## config.mk

```make
export PLATFORM = asap7
export DESIGN_NAME = leddc_serializer
export DESIGN_NICKNAME = d
export VERILOG_FILES = /design/src/rtl/leddc_serializer.sv
export SDC_FILE = /design/constraint.sdc
export NUM_CORES = 1
export LEC_CHECK = 0
export BUFFER_PORTS_ARGS = -buffer_cell BUFx2_ASAP7_75t_R
export CORE_ASPECT_RATIO = 1.5
export CORE_UTILIZATION = 30
export CORNER = TC
export DETAILED_ROUTE_END_ITERATION = 6
export REMOVE_ABC_BUFFERS = 1
export SLEW_MARGIN = 10
export SYNTH_ARGS = -nofsm -noshare
export SYNTH_HDL_FRONTEND = slang
export SYNTH_SLANG_ARGS = --single-unit
```

## constraint.sdc

```tcl
# times in ps, capacitances in fF
create_clock -name DCK -period 890 [get_ports DCK]
set_clock_uncertainty 10 [all_clocks]
set_input_delay 44.5 -clock DCK [delete_from_list [all_inputs] [get_ports DCK]]
set_output_delay 44.5 -clock DCK [all_outputs]
set_load 3 [all_outputs]
```

## src/rtl/leddc_serializer.sv

```systemverilog
// leddc_serializer
//   Feeder for the LED driver controller's serial load port. 16-bit
//   grayscale words are buffered in a small FIFO, then shifted out
//   LSB-first on DAI with DEN high, one bit per DCK, BURST_WORDS words
//   per burst. After each burst DEN stays low for at least GAP_CYCLES.
//
// Ports
//   DCK       sole clock, posedge
//   rst       asynchronous active-high reset
//   in_data   16-bit word to buffer
//   in_valid  in_data valid; pushed when in_valid && in_ready
//   in_ready  FIFO not full
//   frame_go  one-cycle burst request (honoured only when idle)
//   DAI       serial data, LSB first (registered)
//   DEN       high while DAI carries a valid bit (registered)
//   busy      high from the accepted frame_go until the gap ends
//   done      one-cycle pulse on the cycle DEN falls after the last bit
//   stall_cnt cycles spent in STALL (only with LEDDC_SER_STAT_EN)
//
// Optional feature macro: LEDDC_SER_STAT_EN adds the stall_cnt output.

module leddc_serializer #(
    parameter int FIFO_DEPTH  = 16,
    parameter int BURST_WORDS = 256,
    parameter int GAP_CYCLES  = 4
) (
    input  logic        DCK,
    input  logic        rst,
    input  logic [15:0] in_data,
    input  logic        in_valid,
    output logic        in_ready,
    input  logic        frame_go,
    output logic        DAI,
    output logic        DEN,
    output logic        busy,
    output logic        done
`ifdef LEDDC_SER_STAT_EN
    ,
    output logic [15:0] stall_cnt
`endif
);

    localparam int AW = $clog2(FIFO_DEPTH);
    localparam int CW = $clog2(FIFO_DEPTH + 1);
    localparam int WW = $clog2(BURST_WORDS + 1);
    localparam int GW = $clog2(GAP_CYCLES + 1);

    typedef enum logic [2:0] {IDLE, LOAD, SHIFT, STALL, GAP} state_t;

    state_t state, state_n;

    // ---------------- FIFO ----------------
    logic [15:0]   mem [FIFO_DEPTH];
    logic [AW-1:0] wr_ptr, rd_ptr;
    logic [CW-1:0] count;
    logic          full, empty, push, pop;
    logic [15:0]   rd_data;

    assign full     = (count == CW'(FIFO_DEPTH));
    assign empty    = (count == '0);
    assign in_ready = !full;
    assign push     = in_valid && in_ready;
    assign rd_data  = mem[rd_ptr];

    always_ff @(posedge DCK) begin
        if (push) mem[wr_ptr] <= in_data;
    end

    always_ff @(posedge DCK or posedge rst) begin
        if (rst) begin
            wr_ptr <= '0;
            rd_ptr <= '0;
            count  <= '0;
        end else begin
            if (push) wr_ptr <= wr_ptr + 1'b1;
            if (pop)  rd_ptr <= rd_ptr + 1'b1;
            case ({push, pop})
                2'b10:   count <= count + 1'b1;
                2'b01:   count <= count - 1'b1;
                default: ;
            endcase
        end
    end

    // ---------------- control ----------------
    logic [15:0]   sh;
    logic [3:0]    bit_cnt;
    logic [WW-1:0] word_cnt;
    logic [GW-1:0] gap_cnt;
    logic          go_acc, last_word, gap_end;

    assign last_word = (word_cnt == WW'(BURST_WORDS - 1));
    // GAP_CYCLES DEN-low cycles are counted after the last bit leaves DAI.
    assign gap_end   = (gap_cnt == GW'(GAP_CYCLES));

    always_ff @(posedge DCK or posedge rst) begin
        if (rst) state <= IDLE;
        else     state <= state_n;
    end

    always_comb begin
        state_n = state;
        pop     = 1'b0;
        go_acc  = 1'b0;
        case (state)
            IDLE: if (frame_go) begin
                state_n = LOAD;
                go_acc  = 1'b1;
            end
            LOAD: if (!empty) begin
                pop     = 1'b1;
                state_n = SHIFT;
            end else begin
                state_n = STALL;
            end
            SHIFT: if (bit_cnt == 4'd15) begin
                if (last_word)   state_n = GAP;
                else if (!empty) pop     = 1'b1;  // next word, no DEN gap
                else             state_n = STALL;
            end
            STALL: if (!empty) state_n = LOAD;
            GAP:   if (gap_end) state_n = IDLE;
            default: state_n = IDLE;
        endcase
    end

    always_ff @(posedge DCK or posedge rst) begin
        if (rst) begin
            sh       <= '0;
            bit_cnt  <= '0;
            word_cnt <= '0;
            gap_cnt  <= '0;
            DAI      <= 1'b0;
            DEN      <= 1'b0;
            busy     <= 1'b0;
            done     <= 1'b0;
        end else begin
            DAI  <= 1'b0;
            DEN  <= 1'b0;
            done <= 1'b0;
            if (state == SHIFT) begin
                DAI     <= sh[0];
                DEN     <= 1'b1;
                sh      <= {1'b0, sh[15:1]};
                bit_cnt <= bit_cnt + 1'b1;
                if (bit_cnt == 4'd15)
                    word_cnt <= last_word ? '0 : word_cnt + 1'b1;
            end
            // A pop always starts a fresh word in the shifter.
            if (pop) begin
                sh      <= rd_data;
                bit_cnt <= '0;
            end
            if (state == GAP) begin
                done    <= (gap_cnt == '0);
                gap_cnt <= gap_end ? '0 : gap_cnt + 1'b1;
            end
            if (go_acc)                      busy <= 1'b1;
            else if (state == GAP && gap_end) busy <= 1'b0;
        end
    end

`ifdef LEDDC_SER_STAT_EN
    always_ff @(posedge DCK or posedge rst) begin
        if (rst)
            stall_cnt <= '0;
        else if (go_acc)
            stall_cnt <= '0;
        else if (state == STALL && stall_cnt != 16'hFFFF)
            stall_cnt <= stall_cnt + 1'b1;
    end
`endif

endmodule

```

* After elaboration in Yosys (flattened, before gate mapping)
Memories as Yosys holds them, arrays and structs flattened.
Index checks and enable logic that the tools add are counted.
** Operators by class
- $add $sub $neg :: 7
- Equal/unequal tests :: 15
- Muxes and demuxes :: 28
- Reductions and logical operators :: 11
** Operator list (count)
- $mux W16 :: 2
- $mux W3 :: 7
- $pmux W3 S5 :: 1
- $mux W1 :: 13
- $add A4 B1 Y4 const B :: 3
- $pmux W5 S2 :: 1
- $add A9 B1 Y9 const B :: 1
- $eq A9 B8 Y1 const B :: 1
- $mux W9 :: 1
- $mux W4 :: 2
- $ne A2 B2 Y1 const B :: 4
- $eq A3 B2 Y1 const B :: 2
- $eq A3 B3 Y1 const B :: 2
- $logic_not A3 Y1 :: 2
- $reduce_bool A2 Y1 :: 3
- $add A5 B1 Y5 const B :: 1
- $eq A5 B5 Y1 const B :: 1
- $logic_not A5 Y1 :: 1
- $reduce_and A5 Y1 :: 1
- $sub A5 B1 Y5 const B :: 1
- $eq A4 B4 Y1 const B :: 1
- $add A3 B1 Y3 const B :: 1
- $eq A3 B1 Y1 const B :: 1
- $ne A3 B3 Y1 const B :: 1
- other kinds (6) :: 7
** Storage, ports and cells
- Flip-flop bits (word level) :: 52
- Memory bits (writable) :: 256
- Input port bits :: 20
- Output and inout bits :: 5
- Memories :: 1
** Memories
- mem :: depth 16, width 16, read ports 1, clocked after memory_dff 0, wr ports 1, line 53 : logic [15:0] mem [FIFO_DEPTH];

* Longest topological paths before layout
Gate-level depths: netlist of the first run.
- Depth after elaboration :: 7
- Mapped depth :: 14
- Mapped depth without buffers :: 10

* Worst setup path after synthesis of the first run
OpenSTA, ideal clock, no wires.
- Kind :: reg2reg
- Start :: reg bit_cnt[0]
- End :: reg count[3]
- Library setup time :: 18.9 ps
- Arrival :: 453.2 ps
- Data required time :: 861.1 ps
- Slack :: 407.9 ps
- Stages on the path, launching flop included :: 13
- Buffers on the path :: 2
- Period minus slack after synthesis :: 482.1 ps
- Cells stage by stage :: DFFASRHQNx1 > OR4x2 > OR3x1 > AO221x1 > BUFx3 > BUFx2 > NOR2x1 > FAx1 > INVx1 > FAx1 > AND2x2 > AO32x1 > XNOR2x2
** Between the ends
- Word-level cells in the longest chain between the ends :: 5
** RTL lines
- start: declaration :: line 87 : logic [3:0] bit_cnt;
- start signal: assignment :: line 145 : bit_cnt <= bit_cnt + 1'b1;
- $eq A4 B4 Y1 (*) :: line 116 : SHIFT: if (bit_cnt == 4'd15) begin
- $mux W1 (*) :: line 116
- $pmux W1 S2 (*) :: line 105 : case (state)
- $eq A2 B1 Y1 or $eq A2 B2 Y1 (tied branches) :: line 77 : case ({push, pop})
- $pmux W5 S2 or $reduce_bool A2 Y1 (tied branches)
- end signal: assignment :: line 78 : 2'b10: count <= count + 1'b1;
- end signal: assignment :: line 79 : 2'b01: count <= count - 1'b1;
- end: declaration :: line 55 : logic [CW-1:0] count;
Every way passes the cells marked *; elsewhere a longest branch is shown, timed or not.
A chain may end at the register's enable or synchronous reset.

* Final worst setup path of the first run
- Start :: reg state[2]
- End :: reg count[3]
** Between the ends
- Word-level cells in the longest chain between the ends :: 4
** RTL lines
- start: declaration :: line 50 : state_t state, state_n;
- start signal: assignment :: line 98 : else state <= state_n;
- $eq A3 B2 Y1 or $eq A3 B1 Y1 (tied branches) :: line 105
- $pmux W1 S2 (*) :: line 105
- $eq A2 B1 Y1 or $eq A2 B2 Y1 (tied branches) :: line 77
- $pmux W5 S2 or $reduce_bool A2 Y1 (tied branches)
Marks and branches as above.

==> key figures, run 1 <==
Worst setup path
  – Worst setup SP type: flop
  – Critical-path maximum fanout: 43
  – Crit Path Class: flop to flop
  – Cells on worst reg2reg path: 10
  – CP endpoint kind: flop
  – Stage delay of the slowest cell on the critical path: 126 ps
  – Slowest stage cell, crit path: DFFASRHQNx1
  – R2R Path Start: state[2]$_DFFE_PP0P_
  – Critical Path RT: 949 ps
  – Setup slack of the worst register-to-register path: 241 ps
  – Ordered list of cells on the worst path: NAND2x1 > OR3x1 > AO221x2 > NOR2x1 > FAx1 > INVx1 > FAx1 > NOR2x1 > AO32x1 > XNOR2x2
  – Endpoint of the lowest-slack register-to-register path: count[3]$_DFFE_PP0P_
  – Data arrival time at the worst-slack endpoint: 709 ps

Layout
  – Syn-to-layout area delta: 5.37%
  – Layout Nets: 1,554
  – Number of standard cells in the final layout excluding fillers: 1,780
  – Most common library cell in the layout ignoring fill and taps: AO21x1
  – Share of final-layout standard cells stronger than drive strength 1: 22.8%
  – Commonest cells after routing, fill and taps aside: AO21x1, DFFHQNx1, NOR2x1
  – Antenna diode instance count: 0
  – Util after Layout: 31.9%

Placed design
  – HPWL after detailed placement: 2.55 mm
  – Place WS: 259 ps
  – IO buf count: 24
  – Placed Cells: 1,733
  – Routability congestion estimate from global placement: 0.546

Min path
  – Hold Path End: mem[4][0]$_DFFE_PP_
  – Hold Path Class: input pin to flop
  – WHS Path Cells: 3
  – Startpoint of the lowest-slack hold path: in_data[0]

STA
  – FMAX: 1540 MHz
  – Worst-margin pin slew: 245 ps
  – Time the worst path needs with I/O delays and setup: 649 ps
  – Unrepaired setup endpoints after global routing: false
  – Endpoints failing setup: 0
  – Number of hold violations in the final report: 0
  – Final setup margin: 241 ps
  – Relative slew slack: 23.4%
  – Max-slew violation total from the final report: 0
  – Portion of the clock cycle consumed by the worst path in the final layout: 73.0%

CTS
  – Maximum buffer depth of the clock tree: 3
  – Clock tree from TritonCTS: built
  – Root Buffer: BUFx8
  – H-tree level count: 1
  – Total clock sinks: 308
  – Clock-pin slew on the worst setup and hold paths: 19 ps
  – Insertion delay to the later sink of the worst-skew pair: 88 ps
  – Total clock buffers created by CTS: 16

Run status
  – Outcome: completed

Power
  – Pwr/cell area: 10,100 mW/mm^2
  – Leakage: 167 nW
  – Largest voltage drop on the vdd net: 2.10 mV

Drt
  – Average vias per placed instance: 7.39
  – DR iter-0 viols: 365
  – First-pass detailed-route iteration total: 4
  – Remaining antenna violation count after routing: 0
  – Vias: 13,200
  – Total wire length after detailed routing: 4.36 mm
  – Residual DRC count: 0
  – Wire length per cell: 2.45 um

Global route
  – Vias in the first global route: 11,900
  – Total overflow reported by the global router: 0
  – GR M2 Demand/Resource: 14.3%
  – Pin count of the biggest net entering global routing: 84
  – M3 track demand over resource in global routing: 14.1%
  – First-pass GRT wire length: 6.59 mm
  – Layer with the highest usage after global routing: M2
  – M4 Track Usage GR: 0.725%
  – Overall fraction of global-route tracks in use: 6.33%

Synth
  – Register bit count reported by yosys: 308
  – Number of distinct library cells after synthesis: 37
  – Syn Area/Cell: 0.137 um^2
  – Async SR Flop Fraction: 16.9%
  – Gate count after technology mapping: 1,532
  – Count of warnings emitted by yosys: 1
  – Part of the Yosys area used for sequential elements: 45.1%
  – Top flip-flop cell by instance count after synthesis: DFFHQNx1
  – Area of the mapped netlist: 209 um^2

Floorplanning
  – Total Die Area: 809 um^2
  – Rows: 119
  – Core Footprint: 691 um^2
  – Initial Utilization: 30.3%
  – Y dimension of the die: 34.3 um
  – Top Ports: 25
  – Die Width: 23.6 um

Flow run
  – Max-Cap Viols: 0
## cells by family after synthesis
logic type / after synthesis / share of synthesized area [%]
AO/OA/AOI/OAI: 502 / 24.8
XOR/XNOR: 20 / 1.55
adder cells (fa/ha/maj): 2 / 0.195
buffers and inverters: 163 / 5.41
flip-flops: 308 / 45.1
other: 1 / 0.0209
AND/OR/NAND/NOR: 536 / 22.9
## report_power, final
group / leakage, nW / total [mW] / internal, mW / switching, mW
Clock: 10.6 / 0.300 / 0.157 / 0.142
Combinational: 88.7 / 0.997 / 0.531 / 0.466
Sequential: 67.5 / 0.925 / 0.769 / 0.157
## cell usage after synthesis (10+ instances only)
library cell / count / area share [%]
AO21x1: 318 / 13
DFFHQNx1: 256 / 36
NOR2x1: 192 / 8.0
AND2x2: 130 / 5.4
BUFx2: 116 / 4.0
NAND2x1: 106 / 4.4
OA21x2: 71 / 3.5
AOI22x1: 55 / 3.8
DFFASRHQNx1: 52 / 9.4
AND3x1: 40 / 1.7
INVx1: 32 / 0.67
AND4x1: 23 / 1.1
OA31x2: 17 / 1.8
OR3x1: 15 / 0.63
BUFx3: 12 / 0.50
OAI21x1: 11 / 0.61
XNOR2x2: 11 / 0.84
OA211x2: 10 / 0.56
## worst max-delay path by stage
stage	cells after the start	slack [ps]	to	startpoint
6_report	10	241	count[3]$_DFFE_PP0P_	state[2]$_DFFE_PP0P_
5_1_grt	10	224	count[3]$_DFFE_PP0P_	state[2]$_DFFE_PP0P_
4_1_cts	10	262	count[3]$_DFFE_PP0P_	state[2]$_DFFE_PP0P_
3_5_place_dp	10	259	count[3]$_DFFE_PP0P_	state[2]$_DFFE_PP0P_
3_3_place_gp	10	277	count[3]$_DFFE_PP0P_	state[2]$_DFFE_PP0P_
2_1_floorplan	5	-166	sh[15]$_DFFE_PP0P_	rd_ptr[0]$_DFFE_PP0P_
## flip-flops by register name (all words and copies together) (netlist names), 3 cells and up
register	cells
bit_cnt	4
count	5
gap_cnt	3
mem	256
rd_ptr	4
sh	16
state	3
word_cnt	9
wr_ptr	4
## worst max-delay path, delay by kind of cell, from the launching register on
family | cells | cell delay (ps)
DFF | 1 | 126
adders and majority gates | 2 | 85
AOI/OAI and AO/OA | 2 | 143
and+or+nand+nor | 4 | 179
buffers and inverters | 1 | 23
xor gates and xnor gates | 1 | 30
## routing by layer
metal  routed length [um]  share of wire (%)
M7                      0                  0
M6                      0                  0
M5                    100                2.3
M4                    247                5.7
M3                   2270                 52
M2                   1730                 40
## what timing repair did
item | 4_1_cts | 5_1_grt
hold endpoints to repair | 258 | 0
hold buffers | 19 | 0
resized for setup | 0 | 0
setup buffers | 0 | 0
endpoints found under the setup margin | 0 | 0
## layout make-up
cell class | instances | area [um^2]
clock buffers | 25 | 6.58
clock inverters | 3 | 0.539
fillers | 3032 | 470
inverters | 32 | 1.44
multi-input cells | 1060 | 103
flip-flops and latches | 308 | 94.4
well taps | 238 | 6.94
tie cells | 52 | 2.27
repair buffers | 62 | 4.80
## stage by stage
step | hold WS [ps] | area [um^2] | TNS (ps) | total power [mW]
after floorplan | 39.1 | 201 | -1976 | 1.82
after global placement | 40.5 | 212 | 0 | 1.93
after detailed placement | 40.9 | 212 | 0 | 1.93
after CTS | 4.74 | 220 | 0 | 2.23
after global routing | 6.23 | 220 | 0 | 2.30
final | 8.20 | 220 | 0 | 2.22
Note: power is estimated with default switching activity, not from simulation.
==> run 2, diff against run 1 <==
clock period = 570 ps   (was 890 ps; I/O delays follow)
==> run 2 against run 1 <==
Against the previous run: sequential power increased by 55%; critical path type unchanged; fmax rose by 41%; critical path depth stayed put; worst setup slack worse by 130 ps; largest power group unchanged.
==> key figures, run 2 (synthesized netlist as in run 1, its figures left out) <==
STA
  – Max-slew violation total from the final report: 0
  – Portion of the clock cycle consumed by the worst path in the final layout: 80.8%
  – Worst-margin pin slew: 250 ps
  – Number of hold violations in the final report: 0
  – Relative slew slack: 21.8%
  – FMAX: 2170 MHz
  – Total negative slack: 0 ps
  – Unrepaired setup endpoints after global routing: false
  – Endpoints failing setup: 0
  – Time the worst path needs with I/O delays and setup: 461 ps

Worst setup path
  – Critical Path RT: 624 ps
  – Data arrival time at the worst-slack endpoint: 515 ps
  – Critical Path Start: bit_cnt[0]$_DFFE_PP0P_
  – Slowest stage cell, crit path: DFFASRHQNx1
  – Crit Path Class: flop to flop
  – Stage delay of the slowest cell on the critical path: 75 ps
  – CP endpoint kind: flop
  – Setup slack of the worst register-to-register path: 109 ps
  – Most frequent cell on the critical path: FAx1
  – Ordered list of cells on the worst path: OR4x2 > OR3x1 > AO221x2 > NOR2x1 > FAx1 > INVx1 > FAx1 > AND2x2 > AO32x1 > XNOR2x2
  – Critical-path maximum fanout: 7
  – Cells on worst reg2reg path: 10
  – Worst setup SP type: flop
  – Endpoint of the lowest-slack register-to-register path: count[3]$_DFFE_PP0P_
  – R2R Path Start: bit_cnt[0]$_DFFE_PP0P_

Layout
  – Largest register by flop count: mem
  – Most common library cell in the layout ignoring fill and taps: AO21x1
  – Share of final-layout standard cells stronger than drive strength 1: 24.1%
  – Multi-input gate area in the final layout: 103 um^2
  – Commonest cells after routing, fill and taps aside: AO21x1, DFFHQNx1, NOR2x1
  – Layout Nets: 1,582
  – Top Registers: mem: 256 flops, sh: 16 flops, word_cnt: 9 flops
  – Max FFs per register: 256
  – Area taken by flip-flops and latches: 94.4 um^2
  – Number of standard cells in the final layout excluding fillers: 1,808
  – Fillers: 3,081
  – Syn-to-layout area delta: 6.89%
  – Antenna diode instance count: 0

Global route
  – Total overflow reported by the global router: 0
  – Vias in the first global route: 12,100
  – Overall fraction of global-route tracks in use: 6.50%
  – First-pass GRT wire length: 6.78 mm
  – Pin count of the biggest net entering global routing: 130

Drt
  – Total wire length after detailed routing: 4.46 mm
  – Vias: 13,500
  – Wire length per cell: 2.47 um
  – First-pass detailed-route iteration total: 4
  – Residual DRC count: 0
  – Routed length on M4: 226 um
  – DR iter-0 viols: 307
  – Average vias per placed instance: 7.44
  – Sum of M3 wire segment lengths after detailed routing: 2.43 mm
  – M2 routed wirelength after detailed routing: 1.73 mm
  – Remaining antenna violation count after routing: 0

Floorplanning
  – Initial Utilization: 30.3%
  – Rows: 119
  – Top Ports: 25
  – Core Footprint: 691 um^2
  – Y dimension of the die: 34.3 um
  – Die Width: 23.6 um
  – Total Die Area: 809 um^2

Placed design
  – HPWL after detailed placement: 2.64 mm
  – Routability congestion estimate from global placement: 0.556
  – Placed Cells: 1,740
  – IO buf count: 24

CTS
  – Insertion delay to the later sink of the worst-skew pair: 88 ps
  – H-tree level count: 1
  – Maximum buffer depth of the clock tree: 3
  – Total clock sinks: 308
  – Post-cts repair resize count: 0
  – Clock-pin slew on the worst setup and hold paths: 18 ps
  – Clock tree from TritonCTS: built
  – Total clock buffers created by CTS: 16
  – Root Buffer: BUFx8

Run status
  – Outcome: completed

Power
  – Pwr/cell area: 15,700 mW/mm^2
  – Leakage: 172 nW
  – Largest voltage drop on the vdd net: 3.77 mV

Min path
  – Hold Path Class: input pin to flop
  – WHS Path Cells: 4
  – Startpoint of the lowest-slack hold path: in_data[5]
  – Hold Path End: mem[5][5]$_DFFE_PP_

Flow run
  – Max-Cap Viols: 0
[run 2: cell count changes in the layout (fill, tap and decap cells not counted)]
cell and change:
BUFx24 +3, BUFx6f +10, INVx5 -1, BUFx10 -3, BUFx3 -3, CKINVDCx5p33 -1, BUFx2 +21, INVx4 +2
[run 2: through the flow]
stage               setup slack [ps]  util [%]  total power [mW]  area [um^2]  hold slack (ps)
global placement                 122      30.9              3.02          213             40.7
global route                    95.5      32.4              3.63          224            0.743
finish                           109      32.4              3.51          224             2.22
CTS                              109      32.4              3.52          224             1.72
detailed placement               118      30.9              3.03          213             41.1
floorplan                       -486         -              2.83          201             26.0
[run 2: repair_timing]
action	4_1_cts	5_1_grt
endpoints found under the hold margin	310	0
hold buffers	40	0
setup buffers	0	0
[run 2: where the power goes]
part	internal [mW]	total, mW	switching (mW)
sequential	1.20	1.43	0.232
combinational	0.838	1.58	0.743
clock	0.275	0.501	0.226
total	2.31	3.51	1.20
[run 2: worst max path at each step]
stage / endpoint / slack (ps) / depth (start not counted)
after CTS: count[3]$_DFFE_PP0P_ / 109 / 10
after detailed placement: count[3]$_DFFE_PP0P_ / 118 / 10
after global routing: count[3]$_DFFE_PP0P_ / 95 / 10
after global placement: count[3]$_DFFE_PP0P_ / 122 / 10
after floorplan: sh[15]$_DFFE_PP0P_ / -486 / 5
final: count[3]$_DFFE_PP0P_ / 109 / 10
[run 2: layer usage]
metal	global-route usage, %	share of wire, %	vias to the layer above
M1	-	-	5191
M2	14.5	39	7727
M3	15.0	55	503
M4	0.624	5.1	37
M5	1.00	1.4	0
M6	0	0	0
M7	0	0	-
[run 2: worst max-delay path: cells and delay by family, from the launching register on]
family	cells	cell delay (ps)
adders and majority gates	2	61
buffers and inverters	1	22
xor gates and xnor gates	1	30
AOI/OAI and AO/OA	2	75
and+or+nand+nor	4	165
DFF	1	75
[run 2: layout make-up]
cell class / count / share of cell area, %
multi-input combinational: 1060 / 46.3
sequential: 308 / 42.2
clock inverter: 3 / 0.130
tie: 52 / 1.02
timing repair buffer: 90 / 3.37
clock buffer: 25 / 3.25
inverter: 32 / 0.646
tap: 238 / 3.10
==> run 3, diff against run 2 <==
ABC_AREA = 1   (was default)
clock period = 426 ps   (was 570 ps; I/O delays follow)
==> run 3 against run 2 <==
Against the previous run: utilization increased by 0.27 points; critical endpoint is now count[4]$_DFFE_PP0P_; non-clock buffer count increased by 46; first-iteration DRC count increased by 0.98%; clock power increased by 18%; sequential cell count unchanged; largest cell class unchanged.
==> key figures, run 3 <==
Synth
  – Area share of the largest cell type after synthesis: 35.3%
  – Most instantiated library cell after synthesis: AO21x1
  – Syn Area/Cell: 0.132 um^2
  – Gate count after technology mapping: 1,598
  – Top area cells in the synthesized netlist: DFFHQNx1, AO21x1, DFFASRHQNx1
  – Area of the mapped netlist: 211 um^2
  – Leading cell types by count after synthesis: AO21x1, DFFHQNx1, NAND2x1, INVx1, OA21x2
  – Number of distinct library cells after synthesis: 37
  – Most area-hungry cell type in the Yosys netlist: DFFHQNx1
  – Part of the Yosys area used for sequential elements: 44.6%
  – Count of warnings emitted by yosys: 1
  – Async SR Flop Fraction: 16.9%
  – Register bit count reported by yosys: 308
  – Top flip-flop cell by instance count after synthesis: DFFHQNx1

Global route
  – Vias in the first global route: 13,300
  – Overall fraction of global-route tracks in use: 7.18%
  – Total overflow reported by the global router: 0
  – First-pass GRT wire length: 7.49 mm
  – Pin count of the biggest net entering global routing: 72

CTS
  – Total setup buffers inserted after CTS: 0
  – Total clock buffers created by CTS: 17
  – H-tree level count: 1
  – Insertion delay to the later sink of the worst-skew pair: 89 ps
  – Clock tree from TritonCTS: built
  – Post-cts repair resize count: 0
  – Clock-pin slew on the worst setup and hold paths: 19 ps
  – Root Buffer: BUFx8
  – Maximum buffer depth of the clock tree: 3
  – Hold-fix buffers at CTS: 56
  – Total clock sinks: 308

Power
  – Leakage: 182 nW
  – Seq pwr share: 40.3%
  – Switching share of power: 36.9%
  – Pwr/cell area: 18,800 mW/mm^2
  – Switching pwr: 1.59 mW
  – Comb power frac: 45.9%
  – Design internal power: 2.71 mW
  – Largest voltage drop on the vdd net: 5.43 mV
  – Clk pwr share: 13.8%

Layout
  – Max FFs per register: 256
  – Largest register by flop count: mem
  – Most common library cell in the layout ignoring fill and taps: AO21x1
  – Commonest cells after routing, fill and taps aside: AO21x1, DFFHQNx1, NAND2x1
  – Top Registers: mem: 256 flops, sh: 16 flops, word_cnt: 9 flops
  – Share of final-layout standard cells stronger than drive strength 1: 22.2%
  – Syn-to-layout area delta: 8.05%
  – Antenna diode instance count: 0
  – Util after Layout: 32.6%
  – Number of standard cells in the final layout excluding fillers: 1,927
  – Layout Nets: 1,698
  – Final standard cell area without fillers: 228 um^2

Worst setup path
  – Slowest stage cell, crit path: DFFASRHQNx1
  – Crit Path Class: flop to flop
  – Endpoint of the lowest-slack register-to-register path: count[4]$_DFFE_PP0P_
  – Data arrival time at the worst-slack endpoint: 452 ps
  – Most frequent cell on the critical path: NOR2x1
  – Worst setup SP type: flop
  – Critical Path RT: 482 ps
  – Stage delay of the slowest cell on the critical path: 74 ps
  – Ordered list of cells on the worst path: NOR2x1 > NAND2x2 > NOR2x1 > NAND2x1 > AOI21x1 > NOR3x1 > FAx1 > INVx1 > OR3x1 > NAND3x1 > OAI21x1 > XOR2x2
  – Setup slack of the worst register-to-register path: 31 ps
  – R2R Path Start: word_cnt[0]$_DFFE_PP0P_
  – CP endpoint kind: flop
  – Cells on worst reg2reg path: 12
  – Critical-path maximum fanout: 4

Floorplanning
  – Core Footprint: 700 um^2
  – Total Die Area: 817 um^2
  – Die Width: 23.7 um
  – Y dimension of the die: 34.5 um
  – Initial Utilization: 30.2%
  – Top Ports: 25
  – Rows: 120

Drt
  – Wire length per cell: 2.56 um
  – DR iter-0 viols: 310
  – Vias: 14,500
  – Remaining antenna violation count after routing: 0
  – Total wire length after detailed routing: 4.93 mm
  – First-pass detailed-route iteration total: 6
  – Average vias per placed instance: 7.52
  – Residual DRC count: 0

STA
  – Number of hold violations in the final report: 0
  – FMAX: 2530 MHz
  – Unrepaired setup endpoints after global routing: false
  – Endpoints failing setup: 0
  – Max-slew violation total from the final report: 0
  – Portion of the clock cycle consumed by the worst path in the final layout: 92.8%
  – Worst-margin pin slew: 239 ps
  – Time the worst path needs with I/O delays and setup: 395 ps
  – Relative slew slack: 25.2%
  – Worst hold slack across all endpoints: 2.09 ps

Min path
  – Hold Path End: mem[12][14]$_DFFE_PP_
  – Hold Path Class: input pin to flop
  – Startpoint of the lowest-slack hold path: in_data[14]
  – WHS Path Cells: 4

Placed design
  – Placed Cells: 1,840
  – Routability congestion estimate from global placement: 0.555
  – Dpl cell area: 218 um^2
  – IO buf count: 24
  – HPWL after detailed placement: 3.05 mm

Flow run
  – Max-Cap Viols: 0

Run status
  – Outcome: completed
## run 3: cell count changes after synthesis, moves of 23 or more
| cell | before | now |
|---|---|---|
| NOR2x1 | 192 | 27 |
| INVx1 | 32 | 152 |
| AND2x2 | 130 | 27 |
| AND3x1 | 40 | 127 |
| OA21x2 | 71 | 152 |
| NAND2x1 | 106 | 183 |
| AO21x1 | 318 | 282 |
| AOI21x1 | 9 | 44 |
| AOI22x1 | 55 | 32 |
## run 3: layout make-up
cell class | count | area [um^2]
Tie cell | 52 | 2.27
Fill cell | 3209 | 471
Tap cell | 240 | 7.00
Clock inverter | 8 | 1.04
Multi-Input combinational cell | 1008 | 100
Inverter | 153 | 6.77
Timing Repair Buffer | 136 | 11.5
Clock buffer | 22 | 5.47
Sequential cell | 308 | 94.4
## run 3: worst max-delay path: cells and delay by family, from the launching register on
kind | cells | cell delay [ps]
XOR/XNOR | 1 | 33
AND/OR/NAND/NOR | 7 | 165
adder cells (fa/ha/maj) | 1 | 27
flip-flops | 1 | 74
buffers and inverters | 1 | 24
AO/OA/AOI/OAI | 2 | 39
## run 3: worst max-delay path by stage
stage / start / to / slack (ps) / cells after the start
CTS: bit_cnt[1]$_DFFE_PP0P_ / count[4]$_DFFE_PP0P_ / 29 / 11
finish: word_cnt[0]$_DFFE_PP0P_ / count[4]$_DFFE_PP0P_ / 31 / 12
floorplan: rd_ptr[0]$_DFFE_PP0P_ / sh[0]$_DFFE_PP0P_ / -452 / 7
global placement: word_cnt[0]$_DFFE_PP0P_ / count[3]$_DFFE_PP0P_ / 38 / 13
detailed placement: bit_cnt[1]$_DFFE_PP0P_ / count[3]$_DFFE_PP0P_ / 37 / 12
global route: bit_cnt[1]$_DFFE_PP0P_ / count[3]$_DFFE_PP0P_ / 13 / 12
## run 3: power by group through the flow
stage	Clock (mW)	Sequential [mW]	Combinational [mW]
final	0.592	1.73	1.97
after global routing	0.619	1.75	2.06
after CTS	0.600	1.73	1.97
after detailed placement	0	1.76	1.95
after global placement	0	1.76	1.94
after floorplan	0	1.79	1.60
## run 3: metal layers
metal | global-route usage [%] | wire length, um | up-vias
M7 | 0.447 | 12 | -
M1 | - | - | 5472
M3 | 16.5 | 2670 | 706
M4 | 0.488 | 323 | 49
M2 | 16.1 | 1850 | 8259
M6 | 0.433 | 11 | 2
M5 | 0.671 | 54 | 2
## run 3: metrics by stage
stage | worst slack, ps | power (mW) | TNS, ps
floorplan | -452 | 3.39 | -11884
global placement | 38.0 | 3.70 | 0
detailed placement | 36.6 | 3.71 | 0
CTS | 28.8 | 4.30 | 0
global route | 12.7 | 4.43 | 0
finish | 30.6 | 4.29 | 0
## run 3: logic make-up after synthesis
| group | after synthesis | share of synthesized area [%] |
|---|---|---|
| other cells | 1 | 0.0207 |
| compound gates | 587 | 28.7 |
| buf+inv | 281 | 8.05 |
| xor+xnor | 14 | 1.06 |
| fa+ha+maj | 2 | 0.193 |
| flops | 308 | 44.6 |
| simple gates | 405 | 17.3 |
